<file path="src/rtl/ctrl_pkg.sv">
// ctrl_pkg: shared types and constants for the LEGv8 multi-cycle control
// sequencer (control_fsm) and its opcode decoder (ctrl_decode).
//   state_t        : sequencer states
//   instr_class_t  : decoded instruction class
//   OPC_* / ALU_*  : opcode match values and op_alu encodings
package ctrl_pkg;

  typedef enum logic [2:0] {
    FETCH,
    DECODE,
    EXEC,
    MEM,
    WB,
    TRAP
  } state_t;

  typedef enum logic [2:0] {
    CLS_R,
    CLS_LD,
    CLS_ST,
    CLS_CBZ,
    CLS_B,
    CLS_ILL
  } instr_class_t;

  // Full 11-bit opcodes
  localparam logic [10:0] OPC_ADD  = 11'h458;
  localparam logic [10:0] OPC_SUB  = 11'h658;
  localparam logic [10:0] OPC_AND  = 11'h450;
  localparam logic [10:0] OPC_ORR  = 11'h550;
  localparam logic [10:0] OPC_LDUR = 11'h7C2;
  localparam logic [10:0] OPC_STUR = 11'h7C0;
  // Prefix-matched opcodes: CBZ on opcode[10:3], B on opcode[10:5]
  localparam logic [7:0]  OPC_CBZ  = 8'hB4;
  localparam logic [5:0]  OPC_B    = 6'h05;

  localparam logic [2:0] ALU_AND   = 3'b000;
  localparam logic [2:0] ALU_ORR   = 3'b001;
  localparam logic [2:0] ALU_ADD   = 3'b010;
  localparam logic [2:0] ALU_SUB   = 3'b110;
  localparam logic [2:0] ALU_PASSB = 3'b111;

endpackage

</file>
<file path="src/rtl/ctrl_decode.sv">
// ctrl_decode: combinational opcode decoder.
//   opcode     in  11  instruction[31:21]
//   instrClass out 3   instr_class_t encoding of the instruction class
//   aluOp      out 3   ALU operation the instruction uses in EXEC..WB
//                      (ADD for address generation, PASS_B for CBZ)
module ctrl_decode
  import ctrl_pkg::*;
(
  input  logic [10:0] opcode,
  output logic [2:0]  instrClass,
  output logic [2:0]  aluOp
);

  instr_class_t cls;

  always_comb begin
    cls   = CLS_ILL;
    aluOp = ALU_AND;
    if (opcode == OPC_ADD) begin
      cls   = CLS_R;
      aluOp = ALU_ADD;
    end else if (opcode == OPC_SUB) begin
      cls   = CLS_R;
      aluOp = ALU_SUB;
    end else if (opcode == OPC_AND) begin
      cls   = CLS_R;
      aluOp = ALU_AND;
    end else if (opcode == OPC_ORR) begin
      cls   = CLS_R;
      aluOp = ALU_ORR;
    end else if (opcode == OPC_LDUR) begin
      cls   = CLS_LD;
      aluOp = ALU_ADD;
    end else if (opcode == OPC_STUR) begin
      cls   = CLS_ST;
      aluOp = ALU_ADD;
    end else if (opcode[10:3] == OPC_CBZ) begin
      cls   = CLS_CBZ;
      aluOp = ALU_PASSB;
    end else if (opcode[10:5] == OPC_B) begin
      cls   = CLS_B;
      aluOp = ALU_AND;
    end
  end

  assign instrClass = cls;

endmodule

</file>
<file path="src/rtl/control_fsm.sv">
// control_fsm: multi-cycle control sequencer for the LEGv8-style datapath.
// Steps FETCH/DECODE/EXEC/MEM/WB and drives all datapath control lines.
// Optional feature macro: CTRL_PERF_CNT_EN adds cyc_cnt/ret_cnt counters.
// Ports:
//   clk, rst_n           clock (rising edge), async active-low reset
//   run                  1 = sequence, 0 = hold in FETCH between instructions
//   opcode               instruction[31:21]
//   zero                 ALU Z flag (CBZ condition)
//   imem_ready/dmem_ready memory handshakes
//   ir_load, w_pc, reg_mux_sel, w_regbank, alu_mux_sel, op_alu,
//   jump_mux_sel, read_mem, write_mem, mem_sel   datapath controls
//   illegal              sticky undefined-opcode flag (TRAP state)
//   cyc_cnt, ret_cnt     perf counters (CTRL_PERF_CNT_EN only)
module control_fsm
  import ctrl_pkg::*;
#(
  parameter int OPW = 3
`ifdef CTRL_PERF_CNT_EN
  , parameter int CNT_W = 32
`endif
) (
  input  logic           clk,
  input  logic           rst_n,
  input  logic           run,
  input  logic [10:0]    opcode,
  input  logic           zero,
  input  logic           imem_ready,
  input  logic           dmem_ready,
  output logic           ir_load,
  output logic           w_pc,
  output logic           reg_mux_sel,
  output logic           w_regbank,
  output logic           alu_mux_sel,
  output logic [OPW-1:0] op_alu,
  output logic           jump_mux_sel,
  output logic           read_mem,
  output logic           write_mem,
  output logic           mem_sel,
  output logic           illegal
`ifdef CTRL_PERF_CNT_EN
  , output logic [CNT_W-1:0] cyc_cnt
  , output logic [CNT_W-1:0] ret_cnt
`endif
);

  state_t       state, nextState;
  instr_class_t cls;
  logic [10:0]  irOp;
  logic [2:0]   clsRaw, aluOpDec, aluOp;
  logic         irLoadRaw, regMuxCls;

  // Own copy of the opcode: the imem output may change once the fetch is
  // done, and the mux/op outputs must stay stable through MEM/WB.
  ctrl_decode uDecode (
    .opcode     (irOp),
    .instrClass (clsRaw),
    .aluOp      (aluOpDec)
  );

  assign cls       = instr_class_t'(clsRaw);
  assign regMuxCls = (cls == CLS_ST) || (cls == CLS_CBZ);

  always_ff @(posedge clk or negedge rst_n) begin
    if (!rst_n) begin
      state <= FETCH;
      irOp  <= '0;
    end else begin
      state <= nextState;
      if (irLoadRaw) irOp <= opcode;
    end
  end

  always_comb begin
    nextState    = state;
    irLoadRaw    = 1'b0;
    w_pc         = 1'b0;
    reg_mux_sel  = 1'b0;
    w_regbank    = 1'b0;
    alu_mux_sel  = 1'b0;
    aluOp        = ALU_AND;
    jump_mux_sel = 1'b0;
    read_mem     = 1'b0;
    write_mem    = 1'b0;
    mem_sel      = 1'b0;
    illegal      = 1'b0;
    case (state)
      FETCH: begin
        if (run && imem_ready) begin
          irLoadRaw = 1'b1;
          nextState = DECODE;
        end
      end
      DECODE: begin
        reg_mux_sel = regMuxCls;
        nextState   = (cls == CLS_ILL) ? TRAP : EXEC;
      end
      EXEC: begin
        reg_mux_sel = regMuxCls;
        case (cls)
          CLS_R: begin
            aluOp     = aluOpDec;
            nextState = WB;
          end
          CLS_LD, CLS_ST: begin
            alu_mux_sel = 1'b1;
            aluOp       = aluOpDec;
            nextState   = MEM;
          end
          CLS_CBZ: begin
            aluOp        = aluOpDec;
            w_pc         = 1'b1;
            jump_mux_sel = zero;
            nextState    = FETCH;
          end
          CLS_B: begin
            w_pc         = 1'b1;
            jump_mux_sel = 1'b1;
            nextState    = FETCH;
          end
          default: nextState = TRAP;
        endcase
      end
      MEM: begin
        reg_mux_sel = regMuxCls;
        alu_mux_sel = 1'b1;
        aluOp       = aluOpDec;
        read_mem    = (cls == CLS_LD);
        write_mem   = (cls == CLS_ST);
        if (dmem_ready) begin
          // STUR retires here; LDUR still has to write back
          w_pc      = (cls == CLS_ST);
          nextState = (cls == CLS_ST) ? FETCH : WB;
        end
      end
      WB: begin
        reg_mux_sel = regMuxCls;
        alu_mux_sel = (cls == CLS_LD);
        aluOp       = aluOpDec;
        w_regbank   = 1'b1;
        mem_sel     = (cls == CLS_LD);
        w_pc        = 1'b1;
        nextState   = FETCH;
      end
      TRAP: illegal = 1'b1;
      default: nextState = FETCH;
    endcase
  end

  // State is already FETCH while reset is held; gating keeps ir_load low
  // too even if run/imem_ready are high during reset.
  assign ir_load = irLoadRaw & rst_n;
  assign op_alu  = OPW'(aluOp);

`ifdef CTRL_PERF_CNT_EN
  always_ff @(posedge clk or negedge rst_n) begin
    if (!rst_n) begin
      cyc_cnt <= '0;
      ret_cnt <= '0;
    end else begin
      if (run)  cyc_cnt <= cyc_cnt + CNT_W'(1);
      if (w_pc) ret_cnt <= ret_cnt + CNT_W'(1);
    end
  end
`else
  // Counters not built.
`endif

endmodule
</file>
<file path="config.mk">
export PLATFORM = ihp-sg13g2
export DESIGN_NAME = control_fsm
export DESIGN_NICKNAME = d
export VERILOG_FILES = /design/src/rtl/ctrl_pkg.sv /design/src/rtl/ctrl_decode.sv /design/src/rtl/control_fsm.sv
export SDC_FILE = /design/constraint.sdc
export NUM_CORES = 1
export LEC_CHECK = 0
export BUFFER_PORTS_ARGS = -buffer_cell sg13g2_buf_2
export CORE_MARGIN = 20
export CORE_UTILIZATION = 32
export CTS_CLUSTER_DIAMETER = 200
export CTS_CLUSTER_SIZE = 8
export DETAILED_ROUTE_END_ITERATION = 8
export PLACE_DENSITY = 0.64
export REMOVE_ABC_BUFFERS = 1
export SYNTH_ARGS = -nofsm -noshare
export SYNTH_HDL_FRONTEND = slang
export SYNTH_SLANG_ARGS = --single-unit
</file>
<file path="constraint.sdc">
create_clock -name clk -period 1.1 [get_ports clk]
set_input_delay 0.165 -clock clk [delete_from_list [all_inputs] [get_ports clk]]
set_output_delay 0.165 -clock clk [all_outputs]
set_load 0.05 [all_outputs]
</file>
[Word level (Yosys, flattened, before mapping)]
Cells that the tools add are included.
Word-level totals
  register bits after elaboration: 14
  output and inout port bits: 13
Operators by class
  equal/unequal tests: 20
  multiplexer cells: 38
  bitwise operators: 2
  reductions and logical operators: 10
Operators with widths (count)
  $eq 11x11->1 const B: 6
  $mux 3: 19
  $pmux 3 s5: 1
  $mux 1: 13
  $eq 3x2->1 const B: 4
  $eq 3x3->1 const B: 4
  $pmux 3 s3: 1
  $eq 8x8->1 const B: 1
  $reduce_or 4->1: 2
  $eq 3x1->1 const B: 2
  $eq 6x3->1 const B: 1
  $logic_not 3->1: 2
  $pmux 1 s3: 2
  $pmux 3 s2: 1
  $reduce_or 2->1: 3
  $ne 2x2->1 const B: 2
  $reduce_and 3->1: 1
  $pmux 1 s2: 1
  $and 1x1->1: 1
  $logic_and 1x1->1: 1
  $logic_or 1x1->1: 1
  $not 1->1: 1

[Logic depth before layout (Yosys ltp)]
Gate-level depths: netlist (run 1).
  depth in word-level cells: 13
  mapped depth: 6
  mapped depth without buffers: 5

[Cells and area by module]
Synthesis (run 1) repeated with hierarchy kept, for this count alone.
Second synthesis, totals
  cell total of the unflattened synthesis: 132
  area, all modules: 1932.3 µm²
Modules (own cells, without submodules)
  control_fsm: times used 1, cells each 99, area each 1616.6 µm², sequential area each 685.8 µm²
  ctrl_decode: times used 1, cells each 33, area each 315.7 µm², sequential area each 0.0 µm²

[Worst setup path after synthesis (run 1)]
Ideal clock, no wire load.
  path kind: register to output
  from: reg irOp[3]
  to: out write_mem
  data arrival time: 1240 ps
  required time: 935 ps
  path slack: -305 ps
  cell stages (with the launch flop): 7
  buffers on the path: 1
  path through: dfrbpq_1 > nand2b_2 > nor3_2 > and4_1 > buf_2 > nand2b_1 > nor3_1
On the way
  longest elaborated chain between the ends: 10
  elaborated cells on any way between the ends: 16
  those cells by class: eq/ne: 8; mux: 8
Ends and longest elaborated chain
  start: declaration: RTL line control_fsm.sv:48  | logic [10:0] irOp;
  start signal: assignment: RTL line control_fsm.sv:69  | if (irLoadRaw) irOp <= opcode;
  $eq 8x8->1: RTL line ctrl_decode.sv:37  | end else if (opcode[10:3] == OPC_CBZ) begin
  $mux 3: RTL line ctrl_decode.sv:37
  $mux 3: RTL line ctrl_decode.sv:34  | end else if (opcode == OPC_STUR) begin
  $mux 3: RTL line ctrl_decode.sv:31  | end else if (opcode == OPC_LDUR) begin
  $mux 3: RTL line ctrl_decode.sv:28  | end else if (opcode == OPC_ORR) begin
  $mux 3: RTL line ctrl_decode.sv:25  | end else if (opcode == OPC_AND) begin
  $mux 3: RTL line ctrl_decode.sv:22  | end else if (opcode == OPC_SUB) begin
  $mux 3 *: RTL line ctrl_decode.sv:19  | if (opcode == OPC_ADD) begin
  $eq 3x2->1 *: RTL line control_fsm.sv:128  | write_mem = (cls == CLS_ST);
  $mux 1 *: RTL line control_fsm.sv:86  | case (state)
  end: declaration: RTL line control_fsm.sv:37  | output logic write_mem,
Every way passes the cells marked *; elsewhere a longest branch is shown, timed or not.

[Worst setup path after layout (run 1)]
  from: reg irOp[5]
  to: out read_mem
On the way
  longest elaborated chain between the ends: 11
  elaborated cells on any way between the ends: 18
  those cells by class: eq/ne: 9; mux: 9
Ends and longest elaborated chain
  $eq 6x3->1: RTL line ctrl_decode.sv:40  | end else if (opcode[10:5] == OPC_B) begin
  $mux 1: RTL line ctrl_decode.sv:40
  $mux 3: RTL line ctrl_decode.sv:37
  $mux 3: RTL line ctrl_decode.sv:34
  $mux 3: RTL line ctrl_decode.sv:31
  $mux 3: RTL line ctrl_decode.sv:28
  $mux 3: RTL line ctrl_decode.sv:25
  $mux 3: RTL line ctrl_decode.sv:22
  $mux 3 *: RTL line ctrl_decode.sv:19
  $eq 3x1->1 *: RTL line control_fsm.sv:127  | read_mem = (cls == CLS_LD);
  $mux 1 *: RTL line control_fsm.sv:86
  end: declaration: RTL line control_fsm.sv:36  | output logic read_mem,
Marked as above.

==> run summary, run 1 <==
==========================================================================================
WHS Path Cells                                                                           3
Final Non-Filler Cells                                                                 175
ANT cells                                                                                0
Arrival time reported for the critical path endpoint                               1.18 ns
Length of routed Metal4 wiring                                                      180 um
Post-route cell area                                                            2450 sq um
List of most frequent post-synthesis cells                                    dfrbpq_1 (14), nand2_1 (11), nor2_1 (11)
Most repeated cell in the gate-level netlist after synthesis                      dfrbpq_1
Class of the tightest hold or removal check                                      in -> reg
Max Clk Rate                                                                       742 MHz
Post-route setup slack                                                           -0.247 ns
Y dimension of the die                                                              110 um
Crit path capture type                                                         output port
Max-cap violations                                                                       0
Sequential cell area fraction in the yosys report                                    0.441
Deepest clock path buffer count                                                          2
Detailed-router iteration count before antenna repair                                    4
Highest layer used for signal routing                                               Metal4
CTS HTree Levels                                                                         1
Violated checks                                                               setup timing
Clock Skew                                                                      0.00942 ns
Vias per inst                                                                         5.66
Global-route wire length before repair                                             6.08 mm
Full die area                                                                  12000 sq um
TritonCTS clock tree                                                                  done
Yosys synthesis warning count                                                            1
Crit-path max FO                                                                         4
Boundary pin count                                                                      30
Number of max-fanout violations in the final report                                      0
P_leak                                                                              143 nW
Core area                                                                       4440 sq um
Power density over the cells                                                   340 nW/um^2
Peak supply drop                                                                   3.56 mV
Cell taking the most area after synthesis                                         dfrbpq_1
Insertion delay of the later-clocked pin in the worst-skew pair                    0.17 ns
Via count of the first global-routing pass                                             980
Number of synthesized register bits                                                     14
Number of max-slew violations in the final report                                        0
Critical path required time                                                        0.94 ns
Amount of wire on Metal3 after detailed routing                                    1.63 mm
Aggregate global routing overflow                                                        0
Kind of launch point of the worst setup path                                     flip-flop
Horiz. Die Dim                                                                      110 um
DR WL/cell                                                                         22.0 um
Half-perimeter wire length after detailed placement                                3.12 mm
Final min period                                                                   1.35 ns
# DRC                                                                                    0
Largest net degree at the start of global routing                                        9
Final setup fails                                                                       11
Number of hold violations in the final report                                            0
Share of layout cells above drive strength 1                                         0.383
Max_slew headroom                                                                    0.905
Starting Density                                                                     0.350
CP Class                                                                        reg -> out
Final estimated routing congestion in global placement                               0.508
Synthesis-to-finish area growth                                                      57.2%
Slew at the pin with the worst max-slew slack                                     0.237 ns
Setup repair after global routing missed its margin                                    yes
Count of input and output buffers                                                       29
Outcome                                                                       finished, violations left
Final nets                                                                             194
Post-synthesis cell count                                                              102
Top-area cell type share of the netlist area                                         0.441
Netlist area before placement                                                   1560 sq um
Placed inst area                                                                2000 sq um
Clock root buffer                                                                    buf_2
Number of cell instances on the worst register-to-register path                          8
Total Routed Length                                                                3.86 mm
Synthesized area per cell                                                       15.3 sq um
Clock tree sinks                                                                        14
Clock edge transition at the registers on the reported setup and hold paths        0.08 ns
Number of CTS-inserted buffers                                                           3
Tap cells                                                                                0
Most area-consuming cells after synthesis                                     dfrbpq_1 (44%), mux2_1 (9.3%), nand2_1 (5.1%), nor2_1 (5.1%), o21ai_1 (4.7%)
Routed length on Metal2                                                            2.04 mm
ANT nets after route                                                                     0
Via count                                                                              990
# placed instances                                                                     156
Cell row count                                                                          17
Violation count after the first detailed-routing iteration                              42
Number of antenna violations at the first check in global routing                        0
Number of buffers inserted for hold repair after clock tree synthesis                    0
Netlist cell types                                                                      23
Final clock period utilization by the worst path                                      1.22
Most used flip-flop cell after synthesis                                          dfrbpq_1
All-Layer GR Usage                                                                  0.0444
==========================================================================================
## sequential cells by signal, summed over array words and instances, names as in the netlist
| name | count |
|---|---|
| irOp | 11 |
| state | 3 |
## area by class of cell
cell class                 instances  area [sq um]
sequential                        14           695
fill                             259          1990
timing repair buffer              73           809
inverter                           9          54.4
multi-input combinational         76           862
clock buffer                       3          27.2
## worst max-delay path, stage by stage, from the launching register on
cell,delay [ns]
dfrbpq_2,0.21
or2_1,0.13
nor2_2,0.07
and4_2,0.22
buf_2,0.09
buf_8,0.07
and3_1,0.13
buf_8,0.10
## per-layer routing
| metal | up-vias | track usage |
|---|---|---|
| Metal1 | 518 | - |
| Metal2 | 433 | 0.114 |
| Metal3 | 39 | 0.0694 |
| Metal4 | 0 | 0 |
| Metal5 | - | 0 |
## through the flow
step / setup TNS (ns) / total power, mW / utilization / hold slack [ns] / setup WS (ns)
2_1_floorplan: -1.08 / 0.669 / - / 0.261 / -0.287
3_3_place_gp: -0.0906 / 0.694 / 0.451 / 0.324 / -0.0306
3_5_place_dp: -0.288 / 0.695 / 0.451 / 0.328 / -0.0653
4_1_cts: -1.82 / 0.836 / 0.510 / 0.137 / -0.245
5_1_grt: -3.04 / 0.854 / 0.551 / 0.137 / -0.323
6_report: -2.02 / 0.832 / 0.551 / 0.140 / -0.247
## power by group
| part | switching (mW) | internal (mW) |
|---|---|---|
| Sequential | 0 | 0.655 |
| Clock | 0.0940 | 0.0549 |
| Combinational | 0.0125 | 0.0149 |
## path summary, 6_finish.rpt
check,to,slack (ns),from
max in group asynchronous,irOp[0]$_DFFE_PN0P_,0.56,rst_n
worst max register to register,state[1]$_DFFE_PN0P_,-0.08,irOp[5]$_DFFE_PN0P_
worst min-delay path,irOp[5]$_DFFE_PN0P_,0.14,opcode[5]
worst max-delay path,read_mem,-0.25,irOp[5]$_DFFE_PN0P_
min in group asynchronous,irOp[10]$_DFFE_PN0P_,0.23,rst_n
worst min register to register,irOp[4]$_DFFE_PN0P_,0.37,irOp[4]$_DFFE_PN0P_
## placed cells by master (no fill, tap or decap), types with 6 or more instances in the layout
cell | synthesis | final
buf_1 | 0 | 34
buf_2 | 3 | 27
buf_8 | 0 | 14
dfrbpq_1 | 14 | 9
inv_1 | 9 | 6
mux2_1 | 8 | 8
nand2_1 | 11 | 7
nor2_1 | 11 | 7
o21ai_1 | 8 | 8
## kinds of logic after synthesis
family	after synthesis	synth area share
AOI/OAI and AO/OA	15	0.0943
DFF	14	0.441
and+or+nand+nor	52	0.310
buffers and inverters	12	0.0490
muxes	9	0.106
## repair_timing
action	CTS	global route
endpoints found under the setup margin	13	15
setup buffers	8	11
pin swaps	8	14
hold endpoints to repair	0	0
gates resized for setup	34	20
(Power assumes the default switching activity.)
==> run 2: changes to the inputs <==
--- a/config.mk
+++ b/config.mk
@@ -12,7 +12,6 @@
 export CTS_CLUSTER_SIZE = 8
 export DETAILED_ROUTE_END_ITERATION = 8
 export PLACE_DENSITY = 0.64
-export REMOVE_ABC_BUFFERS = 1
 export SYNTH_ARGS = -nofsm -noshare
 export SYNTH_HDL_FRONTEND = slang
 export SYNTH_SLANG_ARGS = --single-unit
==> constraint.sdc (replaced) <==
create_clock -name clk -period 1.1 [get_ports clk]
set_input_delay 0.055 -clock clk [delete_from_list [all_inputs] [get_ports clk]]
set_output_delay 0.055 -clock clk [all_outputs]
set_load 0.05 [all_outputs]
==> run 2 against run 1 <==
Net effect: sequential power about the same; worst hold slack worse by 0.10 ns; sequential share of layout area increased by 1.7 points; the run still ends with setup timing unresolved; power up 0.36%; maximum frequency rose by 10%; combinational power hardly changed; setup slack better by 0.12 ns; clock skew is 0.0086 ns lower; cell count shrank 7.4%; core utilization fell by 3.2 points; first-iteration DRC count rose by 60%.
==> run summary, run 2 (synthesis gave the netlist of run 1 again) <==
==========================================================================================
Outcome                                                                       finished, violations left
Violated checks                                                               setup timing
Number of hold violations in the final report                                            0   unchanged
Final setup fails                                                                        9   -2
Starting Density                                                                     0.350   unchanged
Horiz. Die Dim                                                                      110 um   unchanged
Clock edge transition at the registers on the reported setup and hold paths        0.07 ns   about the same
Half-perimeter wire length after detailed placement                                2.97 mm   -4.7%
CP Class                                                                        reg -> out
ANT nets after route                                                                     0   unchanged
Area of all sequential standard cells                                            693 sq um   -0.26%
Net switching power                                                                 110 uW   +3.3%
Area used by multi-input combinational logic                                     858 sq um   -0.42%
Critical path startpoint                                                      irOp[3]$_DFFE_PN0P_
Final min period                                                                   1.22 ns   -0.125 ns
Crit-path max FO                                                                         5   +1
ANT cells                                                                                0   unchanged
Core area                                                                       4440 sq um   unchanged
Peak supply drop                                                                   6.03 mV   +69%
Cell row count                                                                          17   unchanged
Max-cap violations                                                                       0   unchanged
Number of max-slew violations in the final report                                        0   unchanged
Reg-to-Reg Start                                                              irOp[7]$_DFFE_PN0P_
Fill cells                                                                             282   +8.9%
Mapped Nets                                                                            119
Proportion of power drawn by combinational gates                                     0.033   about the same
Count of input and output buffers                                                       29   unchanged
Number of cell instances on the worst register-to-register path                          8   unchanged
Worst setup slack after placement                                               0.00988 ns   +0.0752 ns
Kind of launch point of the worst setup path                                     flip-flop
TritonCTS clock tree                                                                  done
Clock share of power                                                                 0.183   +0.004
DR WL/cell                                                                         23.3 um   +5.9%
Share of layout cells above drive strength 1                                         0.389   +0.00603
Insertion delay of the later-clocked pin in the worst-skew pair                    0.17 ns   about the same
Class of the tightest hold or removal check                                      in -> reg
Boundary pin count                                                                      30   unchanged
Origin of the worst min-delay path                                               opcode[5]
Number of max-fanout violations in the final report                                      0   unchanged
CTS HTree Levels                                                                         1   unchanged
Capturing instance or port of the critical path                                reg_mux_sel
Largest net degree at the start of global routing                                        9   unchanged
Routed length on Metal2                                                            2.09 mm   +2.3%
Arrival time reported for the critical path endpoint                               1.17 ns   about the same
Commonest cells after routing, fill and taps aside                            buf_2 (28), buf_1 (22), buf_8 (11)
Registers with the most flip-flops                                            irOp x11, state x3
Max FFs per register                                                                    11   unchanged
Via count                                                                              913   -7.8%
Max Clk Rate                                                                       818 MHz   +10%
Number of antenna violations at the first check in global routing                        0   unchanged
Worst R2R Setup Slack                                                              0.01 ns   +0.09 ns
Register share of total power                                                        0.784   -0.004
Clock Skew                                                                     0.000844 ns   -0.00858 ns
Register name with the most flops                                                     irOp
Clock tree sinks                                                                        14   unchanged
Crit path capture type                                                         output port
Final clock period utilization by the worst path                                      1.11   -0.113
Tap cells                                                                                0   unchanged
Full die area                                                                  12000 sq um   unchanged
Via count of the first global-routing pass                                             916   -6.5%
TNS Setup                                                                        -0.805 ns   +1.21 ns
All-Layer GR Usage                                                                  0.0444   unchanged
Slew at the pin with the worst max-slew slack                                     0.216 ns   -0.0207 ns
Synthesis-to-finish area growth                                                      48.0%
Internal power                                                                      725 uW   about the same
Amount of wire on Metal3 after detailed routing                                    1.60 mm   -1.9%
Most common library cell in the layout ignoring fill and taps                        buf_2
Final nets                                                                             181   -6.7%
Power density over the cells                                                   362 nW/um^2   +6.6%
Fraction of power spent switching nets                                               0.132   +0.00369
Post-route setup slack                                                           -0.123 ns   +0.125 ns
Global-route wire length before repair                                             6.01 mm   -1.1%
Clock root buffer                                                                    buf_2
Setup repair after global routing missed its margin                                    yes
Worst R2R End                                                                 state[0]$_DFFE_PN0P_
Length of routed Metal4 wiring                                                       85 um   -53%
Final estimated routing congestion in global placement                               0.529   +4.1%
Post-route cell area                                                            2300 sq um   -5.9%
Critical path required time                                                        1.04 ns   +0.10 ns
# DRC                                                                                    0   unchanged
P_leak                                                                              146 nW   +2.1%
Deepest clock path buffer count                                                          2   unchanged
Number of CTS-inserted buffers                                                           3   unchanged
Violation count after the first detailed-routing iteration                              67   +60%
Y dimension of the die                                                              110 um   unchanged
Total Routed Length                                                                3.78 mm   -2.0%
Vias per inst                                                                         5.64   -0.38%
Placed inst area                                                                1970 sq um   -1.4%
Detailed-router iteration count before antenna repair                                    4   unchanged
Total power after layout                                                            835 uW   +0.36%
Aggregate global routing overflow                                                        0   unchanged
Max_slew headroom                                                                    0.914   +0.00826
==========================================================================================
## run 2: changes by cell type in the layout (fill, tap and decap cells not counted), sizes merged
| cell | before | now |
|---|---|---|
| buf | 76 | 63 |
## run 2: worst min-delay path by stage
stage                               end  slack (ns)  cells past startpoint
floorplan           irOp[0]$_DFFE_PN0P_        0.15                      0
global placement    irOp[5]$_DFFE_PN0P_        0.22                      3
detailed placement  irOp[5]$_DFFE_PN0P_        0.23                      3
CTS                 irOp[5]$_DFFE_PN0P_        0.04                      3
global route        irOp[7]$_DFFE_PN0P_        0.04                      3
finish              irOp[5]$_DFFE_PN0P_        0.04                      3
## run 2: worst max-delay path: stages (launching register included)
cell      delay (ns)
dfrbpq_1        0.19
nand2b_2        0.11
nor3_2          0.10
and4_2          0.23
nand2b_1        0.10
a22oi_1         0.14
buf_8           0.12
## run 2: area by class of cell
class                      instances  share of cell area
inverter                           9              0.0220
sequential                        14               0.301
multi-input combinational         76               0.372
timing repair buffer              60               0.293
clock buffer                       3              0.0118
## run 2: routing by layer
metal	up-vias	part of all wire	track usage
Metal3	19	0.42	0.0677
Metal5	-	0	0
Metal2	403	0.55	0.116
Metal4	0	0.022	0
Metal1	491	-	-
## run 2: stage by stage
stage	util	hold WS, ns	instances
CTS	0.500	0.0370	158
global route	0.519	0.0382	162
finish	0.519	0.0380	162
floorplan	-	0.151	102
global placement	0.444	0.218	148
detailed placement	0.444	0.230	148
## run 2: power by group through the flow
stage	Sequential (mW)	Combinational, mW	Clock [mW]
after CTS	0.654	0.0275	0.155
final	0.655	0.0274	0.152
after global routing	0.652	0.0296	0.174
after global placement	0.668	0.0265	0
after floorplan	0.668	0.000762	0
after detailed placement	0.668	0.0272	0
## run 2: what timing repair did
action | CTS | global route
resized for setup | 29 | 13
endpoints found under the setup margin | 12 | 20
pin swaps | 7 | 15
hold buffers | 0 | 0
setup buffers | 7 | 5
==> run 3: changes to the inputs <==
--- a/config.mk
+++ b/config.mk
@@ -6,12 +6,12 @@
 export NUM_CORES = 1
 export LEC_CHECK = 0
 export BUFFER_PORTS_ARGS = -buffer_cell sg13g2_buf_2
-export CORE_MARGIN = 20
-export CORE_UTILIZATION = 32
+export CORE_AREA = 20 20 83 86
 export CTS_CLUSTER_DIAMETER = 200
 export CTS_CLUSTER_SIZE = 8
 export DETAILED_ROUTE_END_ITERATION = 8
-export PLACE_DENSITY = 0.64
+export DIE_AREA = 0 0 103 106
+export PLACE_DENSITY = 0.75
 export SYNTH_ARGS = -nofsm -noshare
 export SYNTH_HDL_FRONTEND = slang
 export SYNTH_SLANG_ARGS = --single-unit
==> run 3 against run 2 <==
Net effect: the flow still finishes with violations (setup timing); combinational power about the same; critical path depth unchanged; count of clock-buffer cells in the layout unchanged; core utilization up 9.6 points; cell count up 0.62%; sequential cell count unchanged; critical path type unchanged; largest power group unchanged.
==> run summary, run 3 (synthesis gave the netlist of run 1 again) <==
==========================================================================================
Outcome                                                                       finished, violations left
Violated checks                                                               setup timing
# placed instances                                                                     148   unchanged
Arrival time reported for the critical path endpoint                               1.16 ns   about the same
Max-cap violations                                                                       0   unchanged
Cell row count                                                                          16   -1
Routing usage on Metal3                                                             0.0797   +0.0120
Count of input and output buffers                                                       29   unchanged
Reg-to-Reg Start                                                              irOp[0]$_DFFE_PN0P_
TritonCTS clock tree                                                                  done
Total Routed Length                                                                3.73 mm   -1.4%
Max Clk Rate                                                                       826 MHz   +0.97%
Number of hold violations in the final report                                            0   unchanged
Commonest cells after routing, fill and taps aside                            buf_2 (29), buf_1 (22), buf_8 (11)
Core area                                                                       3770 sq um   -15%
ANT nets after route                                                                     0   unchanged
Final nets                                                                             182   +0.55%
Max FFs per register                                                                    11   unchanged
CTS HTree Levels                                                                         1   unchanged
Clock root buffer                                                                    buf_2
Capturing instance or port of the critical path                                       w_pc
Register name with the most flops                                                     irOp
TNS Setup                                                                        -0.706 ns   +0.0993 ns
Via count                                                                              931   +2.0%
Placed inst area                                                                1950 sq um   -1.2%
Max_slew headroom                                                                    0.921   +0.00750
Clock Skew                                                                      0.00265 ns   +0.00180 ns
Horiz. Die Dim                                                                      103 um   -6.2%
Post-route setup slack                                                           -0.111 ns   +0.0118 ns
Largest net degree at the start of global routing                                        9   unchanged
DR WL/cell                                                                         22.9 um   -2.0%
Final clock period utilization by the worst path                                      1.10   -0.0107
CP Class                                                                        reg -> out
Number of antenna violations at the first check in global routing                        0   unchanged
Number of cell instances on the worst register-to-register path                          6   -2
Aggregate global routing overflow                                                        0   unchanged
Via count of the first global-routing pass                                             933   +1.9%
Number of max-slew violations in the final report                                        0   unchanged
Grt Metal2 use                                                                       0.112   -0.00439
Crit-path max FO                                                                         4   -1
Crit path capture type                                                         output port
Final min period                                                                   1.21 ns   -0.0118 ns
Boundary pin count                                                                      30   unchanged
Vias per inst                                                                         5.71   +1.3%
Clock tree sinks                                                                        14   unchanged
Slew at the pin with the worst max-slew slack                                     0.198 ns   -0.0188 ns
Registers with the most flip-flops                                            irOp x11, state x3
Detailed-router iteration count before antenna repair                                    4   unchanged
ANT cells                                                                                0   unchanged
Deepest clock path buffer count                                                          2   unchanged
Half-perimeter wire length after detailed placement                                2.95 mm   -0.69%
Post-route cell area                                                            2320 sq um   +0.71%
Peak supply drop                                                                   6.95 mV   +15%
Most used routing layer                                                             Metal2
Setup repair after global routing missed its margin                                    yes
Full die area                                                                  10900 sq um   -9.4%
P_leak                                                                              107 nW   -26%
Critical path startpoint                                                      irOp[3]$_DFFE_PN0P_
Insertion delay of the later-clocked pin in the worst-skew pair                    0.17 ns   about the same
Class of the tightest hold or removal check                                      in -> reg
Final Non-Filler Cells                                                                 163   +0.62%
Kind of launch point of the worst setup path                                     flip-flop
Share of layout cells above drive strength 1                                         0.417   +0.0283
Worst R2R End                                                                 state[1]$_DFFE_PN0P_
Starting Density                                                                     0.412   +0.0620
Number of CTS-inserted buffers                                                           3   unchanged
Most common library cell in the layout ignoring fill and taps                        buf_2
# DRC                                                                                    0   unchanged
Y dimension of the die                                                              106 um   -3.4%
Synthesis-to-finish area growth                                                      49.1%
Final setup fails                                                                        9   unchanged
Number of max-fanout violations in the final report                                      0   unchanged
Critical path required time                                                        1.04 ns   about the same
Global-route wire length before repair                                             5.63 mm   -6.4%
Power density over the cells                                                   358 nW/um^2   -1.2%
Grt Metal4 use                                                                           0   unchanged
Mapped Nets                                                                            119   unchanged
Final estimated routing congestion in global placement                               0.530   +0.26%
All-Layer GR Usage                                                                  0.0467   +0.00235
Violation count after the first detailed-routing iteration                              82   +22%
Tap cells                                                                                0   unchanged
Worst R2R Setup Slack                                                              0.03 ns   +0.02 ns
Clock edge transition at the registers on the reported setup and hold paths        0.07 ns   about the same
==========================================================================================
## run 3: what timing repair did
action                                  in CTS  in global routing
hold buffers                                 0                  0
endpoints found under the setup margin      12                 16
setup buffers                               10                  4
gates resized for setup                     35                 17
pin swaps                                    6                 13
cloned                                       0                  0
## run 3: stage by stage
step / setup WS (ns) / util / total power [mW] / hold slack (ns)
finish: -0.111 / 0.615 / 0.831 / 0.0470
global placement: 0.0419 / 0.517 / 0.695 / 0.216
global route: -0.190 / 0.615 / 0.854 / 0.0256
detailed placement: 0.0189 / 0.517 / 0.695 / 0.225
floorplan: -0.0933 / - / 0.669 / 0.151
CTS: -0.134 / 0.596 / 0.834 / 0.0369
## run 3: critical path, stage by stage (launching register included)
cell and delay [ns]:
dfrbpq_1 0.19, nand2b_2 0.11, nor3_2 0.11, nand4_1 0.17
nor4_1 0.15, mux2_1 0.16, buf_8 0.10
## run 3: worst min path at each step
| stage | startpoint | to | cells past startpoint |
|---|---|---|---|
| final | opcode[10] | irOp[10]$_DFFE_PN0P_ | 3 |
| after global routing | opcode[7] | irOp[7]$_DFFE_PN0P_ | 3 |
| after CTS | opcode[7] | irOp[7]$_DFFE_PN0P_ | 3 |
| after detailed placement | opcode[7] | irOp[7]$_DFFE_PN0P_ | 3 |
| after global placement | opcode[5] | irOp[5]$_DFFE_PN0P_ | 3 |
| after floorplan | rst_n | irOp[0]$_DFFE_PN0P_ | 0 |
## run 3: layout make-up
cell class | instances | area, sq um
Multi-Input combinational cell | 76 | 858
Timing Repair Buffer | 61 | 684
Inverter | 9 | 54.4
Clock buffer | 3 | 27.2
Fill cell | 207 | 1450
Sequential cell | 14 | 697
## run 3: power breakdown
group	total [mW]	switching [mW]	internal (mW)
registers	0.656	0	0.656
logic	0.0275	0.0120	0.0154
clock network	0.148	0.0926	0.0549
## run 3: routing by layer
layer   wire length [um]  vias up
Metal1                 -      491
Metal2              1830      419
Metal3              1790       21
Metal4               106        0
Metal5                 0        -
